### src/rtl/wall_draw_ctrl_if.sv
`default_nettype none
// ============================================================================
// Module      : wall_draw_ctrl_if
// Description : Bundles the request (start, wall_x, hole_y), the VGA pixel
//               stream (vga_x, vga_y, colour, plot) and the status outputs
//               (busy, done) of the wall draw controller.
//               The master is the game FSM. The slave is the draw controller.
// Revision    : 1.0 - initial release
// ============================================================================
interface wall_draw_ctrl_if;
    logic       start;
    logic [7:0] wall_x;
    logic [6:0] hole_y;
    logic [7:0] vga_x;
    logic [6:0] vga_y;
    logic [2:0] colour;
    logic       plot;
    logic       busy;
    logic       done;

    modport master (
        output start, wall_x, hole_y,
        input  vga_x, vga_y, colour, plot, busy, done
    );

    modport slave (
        input  start, wall_x, hole_y,
        output vga_x, vga_y, colour, plot, busy, done
    );
endinterface
`default_nettype wire

### src/rtl/wall_draw_ctrl.sv
`default_nettype none
// ============================================================================
// Module      : wall_draw_ctrl
// Description : For each frame, erases the wall strip at the previous x and
//               then draws the wall strip at the new x. The rows of the hole
//               are not plotted. The controller emits one pixel per cycle and
//               registers the pixel outputs. Pixels at or beyond SCREEN_W are
//               clipped but still take their cycle, so the length of a frame
//               is fixed.
// Revision    : 1.0 - initial release
// ============================================================================
module wall_draw_ctrl #(
    parameter int         WALL_WIDTH  = 4,
    parameter int         SCREEN_W    = 160,
    parameter int         SCREEN_H    = 120,
    parameter int         HOLE_HEIGHT = 50,
    parameter logic [2:0] WALL_COLOUR = 3'b010,
    parameter logic [2:0] BG_COLOUR   = 3'b000,
    parameter int         X_INIT      = 160
) (
    input  wire logic            clk,
    input  wire logic            resetn,
    wall_draw_ctrl_if.slave      bus
);

    typedef enum logic [1:0] {
        S_IDLE  = 2'd0,
        S_ERASE = 2'd1,
        S_DRAW  = 2'd2,
        S_DONE  = 2'd3
    } state_t;

    // The column counter needs at least one bit, even for a one-pixel wall.
    localparam int               CXW        = (WALL_WIDTH > 1) ? $clog2(WALL_WIDTH) : 1;
    localparam logic [CXW-1:0]   c_cx_last  = CXW'(WALL_WIDTH - 1);
    localparam logic [6:0]       c_cy_last  = 7'(SCREEN_H - 1);
    localparam logic [8:0]       c_screen_w = 9'(SCREEN_W);
    localparam logic [7:0]       c_hole_h   = 8'(HOLE_HEIGHT);

    state_t         r_state;
    logic [CXW-1:0] r_cx;
    logic [6:0]     r_cy;
    logic [7:0]     r_prev_x;
    logic [7:0]     r_cur_x;
    logic [6:0]     r_cur_hole;
    logic [7:0]     r_vga_x;
    logic [6:0]     r_vga_y;
    logic [2:0]     r_colour;
    logic           r_plot;
    logic           r_busy;
    logic           r_done;

    state_t         w_state_nx;
    logic [CXW-1:0] w_cx_nx;
    logic [6:0]     w_cy_nx;
    logic [CXW-1:0] w_cx_step;
    logic [6:0]     w_cy_step;
    logic           w_scan_last;
    logic           w_emit;
    logic           w_emit_draw;
    logic           w_busy_nx;
    logic           w_done_nx;
    logic           w_latch;
    logic           w_commit;
    logic [7:0]     w_base;
    logic [8:0]     w_px;
    logic [7:0]     w_hole_end;
    logic           w_in_hole;
    logic           w_plot_nx;
    logic [2:0]     w_colour_nx;
    logic [7:0]     w_vga_x_nx;
    logic [6:0]     w_vga_y_nx;

    // The hole bottom is computed in 8 bits so that a hole near the bottom
    // edge clamps at the bottom instead of wrapping to the top rows.
    assign w_hole_end = {1'b0, r_cur_hole} + c_hole_h;

    // Next-state logic, the scan counter step, and the pixel that is loaded
    // into the output registers on the next edge.
    always_comb begin
        w_state_nx  = r_state;
        w_cx_nx     = r_cx;
        w_cy_nx     = r_cy;
        w_emit      = 1'b0;
        w_emit_draw = 1'b0;
        w_busy_nx   = r_busy;
        w_done_nx   = 1'b0;
        w_latch     = 1'b0;
        w_commit    = 1'b0;

        w_scan_last = (r_cx == c_cx_last) && (r_cy == c_cy_last);
        if (r_cx == c_cx_last) begin
            w_cx_step = '0;
            w_cy_step = (r_cy == c_cy_last) ? 7'd0 : r_cy + 7'd1;
        end else begin
            w_cx_step = r_cx + 1'b1;
            w_cy_step = r_cy;
        end

        case (r_state)
            S_IDLE: begin
                if (bus.start) begin
                    w_state_nx = S_ERASE;
                    w_cx_nx    = '0;
                    w_cy_nx    = '0;
                    w_emit     = 1'b1;
                    w_busy_nx  = 1'b1;
                    w_latch    = 1'b1;
                end
            end
            S_ERASE: begin
                w_cx_nx = w_cx_step;
                w_cy_nx = w_cy_step;
                w_emit  = 1'b1;
                if (w_scan_last) begin
                    w_state_nx  = S_DRAW;
                    w_emit_draw = 1'b1;
                end
            end
            S_DRAW: begin
                w_cx_nx = w_cx_step;
                w_cy_nx = w_cy_step;
                if (w_scan_last) begin
                    w_state_nx = S_DONE;
                    w_busy_nx  = 1'b0;
                    w_done_nx  = 1'b1;
                    w_commit   = 1'b1;
                end else begin
                    w_emit      = 1'b1;
                    w_emit_draw = 1'b1;
                end
            end
            S_DONE: begin
                w_state_nx = S_IDLE;
            end
            default: begin
                w_state_nx = S_IDLE;
            end
        endcase

        // Erase pixels use the previous x. Draw pixels use the latched x.
        w_base      = w_emit_draw ? r_cur_x : r_prev_x;
        w_px        = {1'b0, w_base} + 9'(w_cx_nx);
        w_in_hole   = w_emit_draw && (w_cy_nx >= r_cur_hole) &&
                      ({1'b0, w_cy_nx} < w_hole_end);
        w_plot_nx   = w_emit && (w_px < c_screen_w) && !w_in_hole;
        w_colour_nx = w_emit_draw ? WALL_COLOUR : BG_COLOUR;
        w_vga_x_nx  = w_emit ? w_px[7:0] : 8'd0;
        w_vga_y_nx  = w_emit ? w_cy_nx : 7'd0;
    end

    // State register and scan counters.
    always_ff @(posedge clk or negedge resetn) begin
        if (!resetn) begin
            r_state <= S_IDLE;
            r_cx    <= '0;
            r_cy    <= '0;
        end else begin
            r_state <= w_state_nx;
            r_cx    <= w_cx_nx;
            r_cy    <= w_cy_nx;
        end
    end

    // Frame parameters. They are captured when start is accepted, and the
    // previous x is committed when the frame completes.
    always_ff @(posedge clk or negedge resetn) begin
        if (!resetn) begin
            r_prev_x   <= 8'(X_INIT);
            r_cur_x    <= '0;
            r_cur_hole <= '0;
        end else begin
            if (w_latch) begin
                r_cur_x    <= bus.wall_x;
                r_cur_hole <= bus.hole_y;
            end
            if (w_commit) begin
                r_prev_x <= r_cur_x;
            end
        end
    end

    // Registered pixel stream and status outputs.
    always_ff @(posedge clk or negedge resetn) begin
        if (!resetn) begin
            r_vga_x  <= '0;
            r_vga_y  <= '0;
            r_colour <= BG_COLOUR;
            r_plot   <= 1'b0;
            r_busy   <= 1'b0;
            r_done   <= 1'b0;
        end else begin
            r_vga_x  <= w_vga_x_nx;
            r_vga_y  <= w_vga_y_nx;
            r_colour <= w_colour_nx;
            r_plot   <= w_plot_nx;
            r_busy   <= w_busy_nx;
            r_done   <= w_done_nx;
        end
    end

    assign bus.vga_x  = r_vga_x;
    assign bus.vga_y  = r_vga_y;
    assign bus.colour = r_colour;
    assign bus.plot   = r_plot;
    assign bus.busy   = r_busy;
    assign bus.done   = r_done;

endmodule
`default_nettype wire
### src/flat_wrapper.sv
// flat-port wrapper written by rule: the top's interface ports become plain ports
module wall_draw_ctrl_flat 
#(
    parameter int         WALL_WIDTH  = 4,
    parameter int         SCREEN_W    = 160,
    parameter int         SCREEN_H    = 120,
    parameter int         HOLE_HEIGHT = 50,
    parameter logic [2:0] WALL_COLOUR = 3'b010,
    parameter logic [2:0] BG_COLOUR   = 3'b000,
    parameter int         X_INIT      = 160
)
  (clk, resetn, bus_start, bus_wall_x, bus_hole_y, bus_vga_x, bus_vga_y, bus_colour, bus_plot, bus_busy, bus_done);
  wall_draw_ctrl_if bus_i ();
  input  wire logic clk;
  input  wire logic resetn;
  input wire logic [$bits(bus_i.start)-1:0] bus_start;
  input wire logic [$bits(bus_i.wall_x)-1:0] bus_wall_x;
  input wire logic [$bits(bus_i.hole_y)-1:0] bus_hole_y;
  output wire logic [$bits(bus_i.vga_x)-1:0] bus_vga_x;
  output wire logic [$bits(bus_i.vga_y)-1:0] bus_vga_y;
  output wire logic [$bits(bus_i.colour)-1:0] bus_colour;
  output wire logic [$bits(bus_i.plot)-1:0] bus_plot;
  output wire logic [$bits(bus_i.busy)-1:0] bus_busy;
  output wire logic [$bits(bus_i.done)-1:0] bus_done;
  assign bus_i.start = bus_start;
  assign bus_i.wall_x = bus_wall_x;
  assign bus_i.hole_y = bus_hole_y;
  assign bus_vga_x = bus_i.vga_x;
  assign bus_vga_y = bus_i.vga_y;
  assign bus_colour = bus_i.colour;
  assign bus_plot = bus_i.plot;
  assign bus_busy = bus_i.busy;
  assign bus_done = bus_i.done;
  wall_draw_ctrl #(.WALL_WIDTH(WALL_WIDTH), .SCREEN_W(SCREEN_W), .SCREEN_H(SCREEN_H), .HOLE_HEIGHT(HOLE_HEIGHT), .WALL_COLOUR(WALL_COLOUR), .BG_COLOUR(BG_COLOUR), .X_INIT(X_INIT)) u_core (.clk(clk), .resetn(resetn), .bus(bus_i));
endmodule
### config.mk
export PLATFORM = asap7
export DESIGN_NAME = wall_draw_ctrl_flat
export DESIGN_NICKNAME = d
export VERILOG_FILES = /design/src/rtl/wall_draw_ctrl_if.sv /design/src/rtl/wall_draw_ctrl.sv /design/src/flat_wrapper.sv
export SDC_FILE = /design/constraint.sdc
export NUM_CORES = 1
export LEC_CHECK = 0
export BUFFER_PORTS_ARGS = -buffer_cell BUFx3_ASAP7_75t_R
export CORE_MARGIN = 2.5
export CORE_UTILIZATION = 40
export CORNER = BC
export DETAILED_ROUTE_END_ITERATION = 12
export PLACE_DENSITY = 0.61
export SYNTH_ARGS = -nofsm -noshare
export SYNTH_HDL_FRONTEND = slang
export SYNTH_SLANG_ARGS = --single-unit
### constraint.sdc
# times in ps, capacitances in fF
create_clock -name clk -period 540 [get_ports clk]
set_input_delay 162 -clock clk [delete_from_list [all_inputs] [get_ports clk]]
set_output_delay 162 -clock clk [all_outputs]
set_load 2 [all_outputs]
==> summary.txt, run 1 <==
Worst setup path
  – CP endpoint kind: flop
  – Crit-path max FO: 11
  – WS Path Type: flop to flop
  – WP data arrival: 469 ps
  – Startpoint types: flop
  – Data required time of the critical path: 571 ps

Floorplanning
  – Die height: 15.7 um
  – Initial core utilization: 0.420
  – Die area: 247 sq um
  – Chip width: 15.7 um
  – IO Pins: 39
  – Core ar.: 109 sq um
  – Core Rows: 38

Final layout
  – Final Util: 0.476
  – Final nets: 422
  – Post-route design area: 52.0 sq um
  – Ant diodes: 0
  – Sequential cell area: 20.1 sq um
  – Share of post-route cells with drive strength above 1: 0.325
  – Fillers: 597
  – P&R area growth vs syn: 13.5%
  – Footprint of the multi-input gates: 21.2 sq um

Timing
  – Final setup violation count: 0
  – Final hold vios: 0
  – Minimum clock period: 437 ps
  – Fmax: 2290 MHz
  – Setup TNS: 0 ps
  – Slew HR: 0.626
  – Fin Clk Skew: 3.78 ps
  – Fin crit share: 0.810
  – Worst hold slack: 39.4 ps
  – RSZ-0062 raised after global routing: false
  – Pin slew with the least headroom to its limit: 120 ps
  – Pins over their slew limit: 0

Global route
  – Vias in the first global route: 2644
  – First-pass GRT wire length: 1.33 mm
  – Total gr overflow: 0
  – Total track usage: 0.0410
  – Largest net degree at the start of global routing: 54

Yosys
  – Synth top area share: 0.438
  – Post-synthesis simple-gate area fraction: 0.222
  – XOR/XNOR share of the synthesized area: 0.0315
  – Post-synthesis compound-gate area fraction: 0.195
  – Commonest cells in the netlist: DFFASRHQNx1 (53), INVx1 (45), AND2x2 (26)
  – Synth Warn #: 1
  – Main combinational cell family by area after synthesis: simple AND/OR/NAND/NOR gates
  – Most used DFF post-synth: DFFASRHQNx1
  – Adder-cell area share of the yosys netlist: 0.0130
  – Most frequent cell after synthesis: DFFASRHQNx1
  – Post-synthesis cell type count: 46
  – Cell count after synthesis: 328
  – Ys async rst share: 1.00
  – FF+latch count, synth: 53
  – Synth Cell Area: 45.8 sq um
  – Biggest area consumer among synthesized cells: DFFASRHQNx1
  – Post-synthesis sequential area ratio: 0.438
  – Synthesized area per cell: 0.140 sq um
  – Synth area leaders: DFFASRHQNx1 (44%), OA21x2 (5.1%), AND2x2 (5.0%), AO21x1 (4.6%), INVx1 (4.3%)

Placed design
  – Placed Area: 51.2 sq um
  – Gpl congestion: 0.571
  – Hpwl dp: 633 um
  – # port buffers: 36

Clock network
  – Worst skew pair latency: 45 ps
  – TritonCTS buffer count: 5
  – Clk sinks: 53
  – CTS tree: built
  – Root buf cell: BUFx4
  – Reg clk slew, reported paths: 22 ps
  – Number of post-CTS setup repair buffers: 0
  – Htree depth: 2
  – Post-CTS Resized: 0
  – Clock buffer depth: 2
  – Post-CTS Hold Buffers: 0

Detailed routing
  – DR pass1 iterations: 2
  – Post-DRT Antenna Nets: 0
  – Routed Wire Length: 815 um
  – DRT iter0 DRCs: 124
  – Vias: 2977
  – Wire per inst: 1.70 um
  – Drt drc: 0
  – Drt via density: 6.22

Power
  – Power Density: 8550 nW/um^2
  – Pleak: 0.0273 uW
  – Final Power: 444 uW
  – Peak VDD IR: 3.94 mV

Flow run
  – Max-cap violations: 0

Worst hold path
  – Hold Crit Class: flop to flop

Run status
  – Status: finished, final reports clean
-- cell families after synthesis --
family | count (synthesis)
fa+ha+maj | 4
buf+inv | 69
other cells | 2
flops | 53
simple gates | 110
compound gates | 81
xor+xnor | 9
-- worst max-delay path, cell delays in order (launching register included) --
cell and delay (ps):
DFFASRHQNx1 63, OR5x1 59, OR5x1 44, OA21x2 29
AND2x2 21, AO21x1 18, INVx1 8, NAND2x1 9
FAx1 27, INVx1 21, OR3x1 27, NOR2x1 10
AOI21x1 14, OR3x2 32, XOR2x2 25, AND2x2 14
-- area by class of cell --
cell class                 count  area share
tie                           55      0.0463
inverter                      47      0.0407
tap                           76      0.0426
clock inverter                 1     0.00168
clock buffer                   6      0.0132
multi-input combinational    204       0.407
timing repair buffer          37      0.0622
sequential                    53       0.386
-- report_power, final --
group,internal (uW),total (uW),switching [uW]
Clock,31.9,77.5,45.6
Sequential,155,188,32.9
Combinational,93.2,179,86.2
Total,280,444,165
-- cells in the final DEF, fill, tap and decap left out, types with 3 or more instances in the layout --
cell type,Yosys,routed
DFFASRHQNx1,53,53
TIEHIx1,1,53
INVx1,45,45
BUFx3,3,37
AND2x2,26,26
AO21x1,24,24
OA21x2,23,23
NOR2x1,17,17
NAND2x1,16,16
OR3x1,13,13
AND3x1,11,11
AOI21x1,10,10
OR2x2,8,8
XNOR2x2,7,7
OAI21x1,7,7
BUFx4,0,5
OR3x2,4,4
OR4x1,3,3
OR5x1,3,3
OA211x2,3,3
AO221x1,3,3
MAJx2,3,3
-- through the flow --
stage	std cells	setup slack, ps
floorplan	381	126
global placement	472	113
detailed placement	472	108
CTS	479	104
global route	479	91.0
finish	479	103
-- per-layer routing --
metal | track usage | wire length (um) | vias up
M1 | - | - | 1172
M2 | 0.0904 | 319 | 1655
M3 | 0.0762 | 386 | 123
M4 | 0.0178 | 78 | 27
M5 | 0.0165 | 32 | 0
M6 | 0 | 0 | 0
M7 | 0 | 0 | -
-- path summary, 6_finish.rpt --
kind / startpoint / end / slack (ps) / depth (start not counted)
hold / removal: u_core.r_prev_x[0] / u_core.r_prev_x[0] / 39 / 1
setup reg to reg: u_core.r_cx[1] / u_core.bus.vga_x[6] / 103 / 15
max in group asynchronous: resetn / u_core.r_prev_x[7] / 360 / 1
setup / recovery: u_core.r_cx[1] / u_core.bus.vga_x[6] / 103 / 15
hold reg to reg: u_core.r_prev_x[0] / u_core.r_prev_x[0] / 39 / 1
min in group asynchronous: resetn / u_core.r_cur_x[6] / 132 / 1
-- registers in the layout (all words and copies together), names as in the netlist --
| name | count |
|---|---|
| u_core.bus.done | 1 |
| u_core.r_cur_x | 8 |
| u_core.bus.busy | 1 |
| u_core.bus.vga_y | 7 |
| u_core.r_prev_x | 8 |
| u_core.r_state | 2 |
| u_core.bus.vga_x | 8 |
| u_core.bus.plot | 1 |
| u_core.r_cur_hole | 7 |
| u_core.r_cy | 7 |
| u_core.bus.colour | 1 |
| u_core.r_cx | 2 |
Power figures use the tool's default switching activity.
==> run 2: changes to the inputs <==
clock period = 420 ps   (was 540 ps; I/O delays follow)
==> summary.txt, run 2 (synthesized netlist as in run 1, its figures left out) <==
Detailed routing
  – Vias: 3026 (+1.6%)
  – Wire per inst: 1.69 um (-0.53%)
  – Post-DRT Antenna Nets: 0 (unchanged)
  – DR pass1 iterations: 3 (+1)
  – Routed Wire Length: 831 um (+2.0%)
  – DRT iter0 DRCs: 81 (-35%)
  – Drt via density: 6.16 (-0.84%)
  – Drt drc: 0 (unchanged)

Placed design
  – # port buffers: 36 (unchanged)
  – Hpwl dp: 656 um (+3.6%)
  – Placed cell count: 483 (+2.3%)
  – Gpl congestion: 0.571 (about the same)

Worst setup path
  – WS Path Type: flop to flop
  – Startpoint types: flop
  – Setup crit end: u_core.bus.vga_x[6]
  – CP Launch Point: u_core.r_cy[4]
  – CP endpoint kind: flop
  – FF-to-FF End: u_core.bus.vga_x[6]
  – WP data arrival: 423 ps (-45 ps)
  – Worst r2r src: u_core.r_cy[4]
  – Worst R2R Path Depth: 15 (unchanged)
  – Data required time of the critical path: 453 ps (-119 ps)
  – Crit-path max FO: 8 (-3)
  – Reg2reg setup slack: 29 ps (-74 ps)

Timing
  – Fin Clk Skew: 3.09 ps (-0.693 ps)
  – Final hold vios: 0 (unchanged)
  – Fmax: 2560 MHz (+12%)
  – Pins over their slew limit: 0 (unchanged)
  – Pin slew with the least headroom to its limit: 132 ps (+12.3 ps)
  – Slew HR: 0.587 (-0.0384)
  – Setup TNS: 0 ps (unchanged)
  – Fin crit share: 0.931 (+0.121)
  – Final setup violation count: 0 (unchanged)
  – RSZ-0062 raised after global routing: false
  – Worst hold slack: 39.2 ps (-0.131 ps)
  – Minimum clock period: 391 ps (-46.5 ps)

Floorplanning
  – IO Pins: 39 (unchanged)
  – Die area: 247 sq um (unchanged)
  – Initial core utilization: 0.420 (unchanged)
  – Die height: 15.7 um (unchanged)
  – Core ar.: 109 sq um (unchanged)
  – Chip width: 15.7 um (unchanged)
  – Core Rows: 38 (unchanged)

Power
  – Pleak: 0.0288 uW (+5.4%)
  – Power Density: 11500 nW/um^2 (+35%)
  – Peak VDD IR: 5.27 mV (+34%)

Clock network
  – Clock buffer depth: 2 (unchanged)
  – Root buf cell: BUFx4
  – Post-CTS Hold Buffers: 0 (unchanged)
  – TritonCTS buffer count: 5 (unchanged)
  – CTS tree: built
  – Htree depth: 2 (unchanged)
  – Post-CTS Resized: 0 (unchanged)
  – Number of post-CTS setup repair buffers: 0 (unchanged)
  – Worst skew pair latency: 45 ps (about the same)
  – Clk sinks: 53 (unchanged)
  – Reg clk slew, reported paths: 22 ps (about the same)

Final layout
  – Final Util: 0.488 (+0.0118)
  – Ant diodes: 0 (unchanged)
  – P&R area growth vs syn: 16.3%
  – Post-Layout Cell Count: 491 (+2.5%)
  – Final nets: 433 (+2.6%)
  – Share of post-route cells with drive strength above 1: 0.345 (+0.0195)
  – Fillers: 605 (+1.3%)
  – Commonest non-fill, non-tap cells in the layout: DFFASRHQNx1 (53), TIEHIx1 (53), BUFx3 (48)

Global route
  – Total track usage: 0.0420 (+0.000936)
  – Vias in the first global route: 2759 (+4.3%)
  – Total gr overflow: 0 (unchanged)
  – Largest net degree at the start of global routing: 54 (unchanged)
  – First-pass GRT wire length: 1.35 mm (+2.0%)

Flow run
  – Max-cap violations: 0 (unchanged)

Worst hold path
  – Hold Crit Class: flop to flop

Run status
  – Status: finished, final reports clean
==> run 2: worst min path at each step <==
stage / startpoint / end / slack (ps) / cells past startpoint
3_3_place_gp: u_core.r_prev_x[1] / u_core.r_prev_x[1] / 39 / 1
5_1_grt: u_core.r_prev_x[7] / u_core.r_prev_x[7] / 41 / 1
4_1_cts: u_core.r_prev_x[1] / u_core.r_prev_x[1] / 39 / 1
2_1_floorplan: u_core.r_prev_x[7] / u_core.r_prev_x[7] / 38 / 1
6_report: u_core.r_prev_x[1] / u_core.r_prev_x[1] / 39 / 1
3_5_place_dp: u_core.r_prev_x[1] / u_core.r_prev_x[1] / 39 / 1
==> run 2: per-layer routing <==
layer  GRT usage  wire length (um)  vias to the layer above
M5        0.0162                32                        0
M2        0.0910               330                     1670
M4        0.0172                72                       25
M6             0                 0                        0
M3        0.0804               395                      136
M7             0                 0                        -
M1             -                 -                     1195
==> run 2: critical path, stage by stage (launching register included) <==
cell	delay, ps
DFFASRHQNx1	56
OR3x1	29
OR5x1	40
OA21x2	25
AND2x2	20
AO21x1	18
INVx1	9
NAND2x1	9
FAx1	27
INVx1	21
OR3x1	27
NOR2x1	10
AOI21x1	14
OR3x2	32
XOR2x2	25
AND2x2	14
==> run 2: cell type report <==
class,instances,area (sq um),share of cell area
Clock buffer,8,1.09,0.0205
Tap cell,76,2.22,0.0416
Sequential cell,53,20.1,0.377
Timing Repair Buffer,48,4.20,0.0788
Tie cell,55,2.41,0.0451
Inverter,47,2.11,0.0397
Multi-Input combinational cell,204,21.2,0.397
==> run 2: report_power, final <==
part | switching (uW) | leakage, uW | total (uW) | internal (uW)
clock network | 59.2 | 0.000913 | 125 | 66.1
registers | 25.3 | 0.00591 | 224 | 199
logic | 131 | 0.0219 | 264 | 133
total | 215 | 0.0288 | 613 | 398
==> run 2: through the flow <==
stage	total power, uW	worst slack, ps	area (sq um)
2_1_floorplan	454	11.9	48.1
3_3_place_gp	493	34.3	52.2
3_5_place_dp	494	31.5	52.2
4_1_cts	617	29.3	53.3
5_1_grt	637	14.9	53.3
6_report	613	29.2	53.3
==> run 3: changes to the inputs <==
MAX_ROUTING_LAYER = M5   (was unset)
PLACE_DENSITY = 0.69   (was 0.61)
==> summary.txt, run 3 (synthesized netlist as in run 1, its figures left out) <==
Run status
  – Status: finished, final reports clean

Clock network
  – Reg clk slew, reported paths: 21 ps (about the same)
  – Root buf cell: BUFx4
  – Post-CTS Resized: 0 (unchanged)
  – TritonCTS buffer count: 5 (unchanged)
  – Post-CTS Hold Buffers: 0 (unchanged)
  – Clock buffer depth: 2 (unchanged)
  – Number of post-CTS setup repair buffers: 0 (unchanged)
  – Htree depth: 2 (unchanged)
  – Clk sinks: 53 (unchanged)
  – Worst skew pair latency: 44 ps (about the same)
  – CTS tree: built

Power
  – Pleak: 0.0281 uW (-2.4%)
  – Seq pwr share: 0.385 (+0.019)
  – Peak VDD IR: 4.47 mV (-15%)
  – Internal Power: 368 uW (-7.6%)
  – Power Density: 11100 nW/um^2 (-3.9%)
  – Final Power: 584 uW (-4.8%)
  – Switching Share: 0.370 (+0.0187)
  – Net Switching: 216 uW (+0.27%)
  – Gate power share: 0.452 (+0.022)
  – Clock Power Share: 0.163 (-0.041)

Worst setup path
  – WS Path Type: flop to flop
  – Worst path slowest cell: DFFASRHQNx1
  – Crit path cell chain: OR3x1 > OR5x1 > OA21x2 > AND2x2 > AO21x1 > INVx1 > NAND2x1 > FAx1 > INVx1 > OR3x1 > NOR2x1 > AOI21x1 > OR3x2 > XOR2x2 > AND2x2
  – Crit-path max FO: 11 (+3)
  – Slowest stage delay, CP: 56 ps (about the same)
  – WP data arrival: 436 ps (+12 ps)
  – CP endpoint kind: flop
  – Startpoint types: flop
  – Data required time of the critical path: 452 ps (about the same)

Timing
  – Slew HR: 0.531 (-0.0562)
  – Final hold vios: 0 (unchanged)
  – Fmax: 2480 MHz (-3.1%)
  – Fin crit share: 0.960 (+0.0296)
  – Fin Clk Skew: 2.74 ps (-0.349 ps)
  – Setup TNS: 0 ps (unchanged)
  – Minimum clock period: 403 ps (+12.4 ps)
  – Pin slew with the least headroom to its limit: 150 ps (+18.0 ps)
  – Final setup violation count: 0 (unchanged)
  – Pins over their slew limit: 0 (unchanged)
  – RSZ-0062 raised after global routing: false

Placed design
  – Placed cell count: 481 (-0.41%)
  – Gpl congestion: 0.640 (+12%)
  – # port buffers: 36 (unchanged)
  – Hpwl dp: 645 um (-1.8%)

Detailed routing
  – DRT iter0 DRCs: 88 (+8.6%)
  – Max Used Layer: M5
  – DR pass1 iterations: 3 (unchanged)
  – Routed wl M3: 385 um (-2.5%)
  – M2 Wirelength: 317 um (-3.9%)
  – Vias: 2933 (-3.1%)
  – M4 Wirelength: 81 um (+13%)
  – Drt via density: 6.00 (-2.7%)
  – Routed Wire Length: 817 um (-1.7%)
  – Drt drc: 0 (unchanged)
  – Post-DRT Antenna Nets: 0 (unchanged)
  – Wire per inst: 1.67 um (-1.3%)

Final layout
  – Commonest non-fill, non-tap cells in the layout: DFFASRHQNx1 (53), TIEHIx1 (53), BUFx3 (46)
  – Final Util: 0.483 (-0.00481)
  – P&R area growth vs syn: 15.1%
  – Final nets: 431 (-0.46%)
  – Post-Layout Cell Count: 489 (-0.41%)
  – Share of post-route cells with drive strength above 1: 0.341 (-0.00317)
  – Ant diodes: 0 (unchanged)

Floorplanning
  – Chip width: 15.7 um (unchanged)
  – Core ar.: 109 sq um (unchanged)
  – Core Rows: 38 (unchanged)
  – IO Pins: 39 (unchanged)
  – Die height: 15.7 um (unchanged)
  – Die area: 247 sq um (unchanged)
  – Initial core utilization: 0.420 (unchanged)

Global route
  – Vias in the first global route: 2683 (-2.8%)
  – Total gr overflow: 0 (unchanged)
  – First-pass GRT wire length: 1.33 mm (-1.7%)
  – Total track usage: 0.0529 (+0.0110)
  – Largest net degree at the start of global routing: 54 (unchanged)

Worst hold path
  – Hold Crit Class: flop to flop

Flow run
  – Max-cap violations: 0 (unchanged)
[run 3: critical path: cells and delay by family (launching register included)]
family / cells / cell delay [ps]
and+or+nand+nor: 8 / 192
AOI/OAI and AO/OA: 3 / 61
DFF: 1 / 56
buffers and inverters: 2 / 30
adders and majority gates: 1 / 26
xor gates and xnor gates: 1 / 25
[run 3: power by group through the flow]
stage	sequential, uW	clock [uW]	combinational (uW)
2_1_floorplan	230	0	224
3_3_place_gp	229	0	263
3_5_place_dp	230	0	264
4_1_cts	225	97.2	265
5_1_grt	227	102	278
6_report	225	95.1	264
[run 3: through the flow]
stage               instance area [sq um]  hold slack [ps]  setup WS (ps)
floorplan                            48.1             37.5           11.9
global placement                     52.0             38.8           24.1
detailed placement                   52.0             39.1           19.4
CTS                                  52.8             39.5           15.3
global route                         52.8             40.6           5.17
finish                               52.8             39.4           16.8
[run 3: final timing paths]
kind	startpoint	endpoint	slack [ps]	cells after the start
min in group asynchronous	resetn	u_core.bus.vga_y[5]	90	1
worst max-delay path	u_core.r_cy[4]	u_core.bus.vga_x[6]	17	15
worst min-delay path	u_core.r_prev_x[1]	u_core.r_prev_x[1]	39	1
worst min register to register	u_core.r_prev_x[1]	u_core.r_prev_x[1]	39	1
max in group asynchronous	resetn	u_core.r_prev_x[5]	260	1
worst max register to register	u_core.r_cy[4]	u_core.bus.vga_x[6]	17	15
[run 3: final cells by class]
class	instances	area, sq um
Tie cell	55	2.41
Tap cell	76	2.22
Sequential cell	53	20.1
Clock buffer	7	0.656
Inverter	47	2.11
Timing Repair Buffer	46	4.02
Multi-Input combinational cell	204	21.2
Fill cell	598	56.4
Clock inverter	1	0.0875
[run 3: metal layers]
layer	vias to the layer above	global-route usage
M1	1191	-
M5	0	0.0142
M3	131	0.0775
M4	29	0.0175
M2	1582	0.0894
M7	-	-
M6	0	-
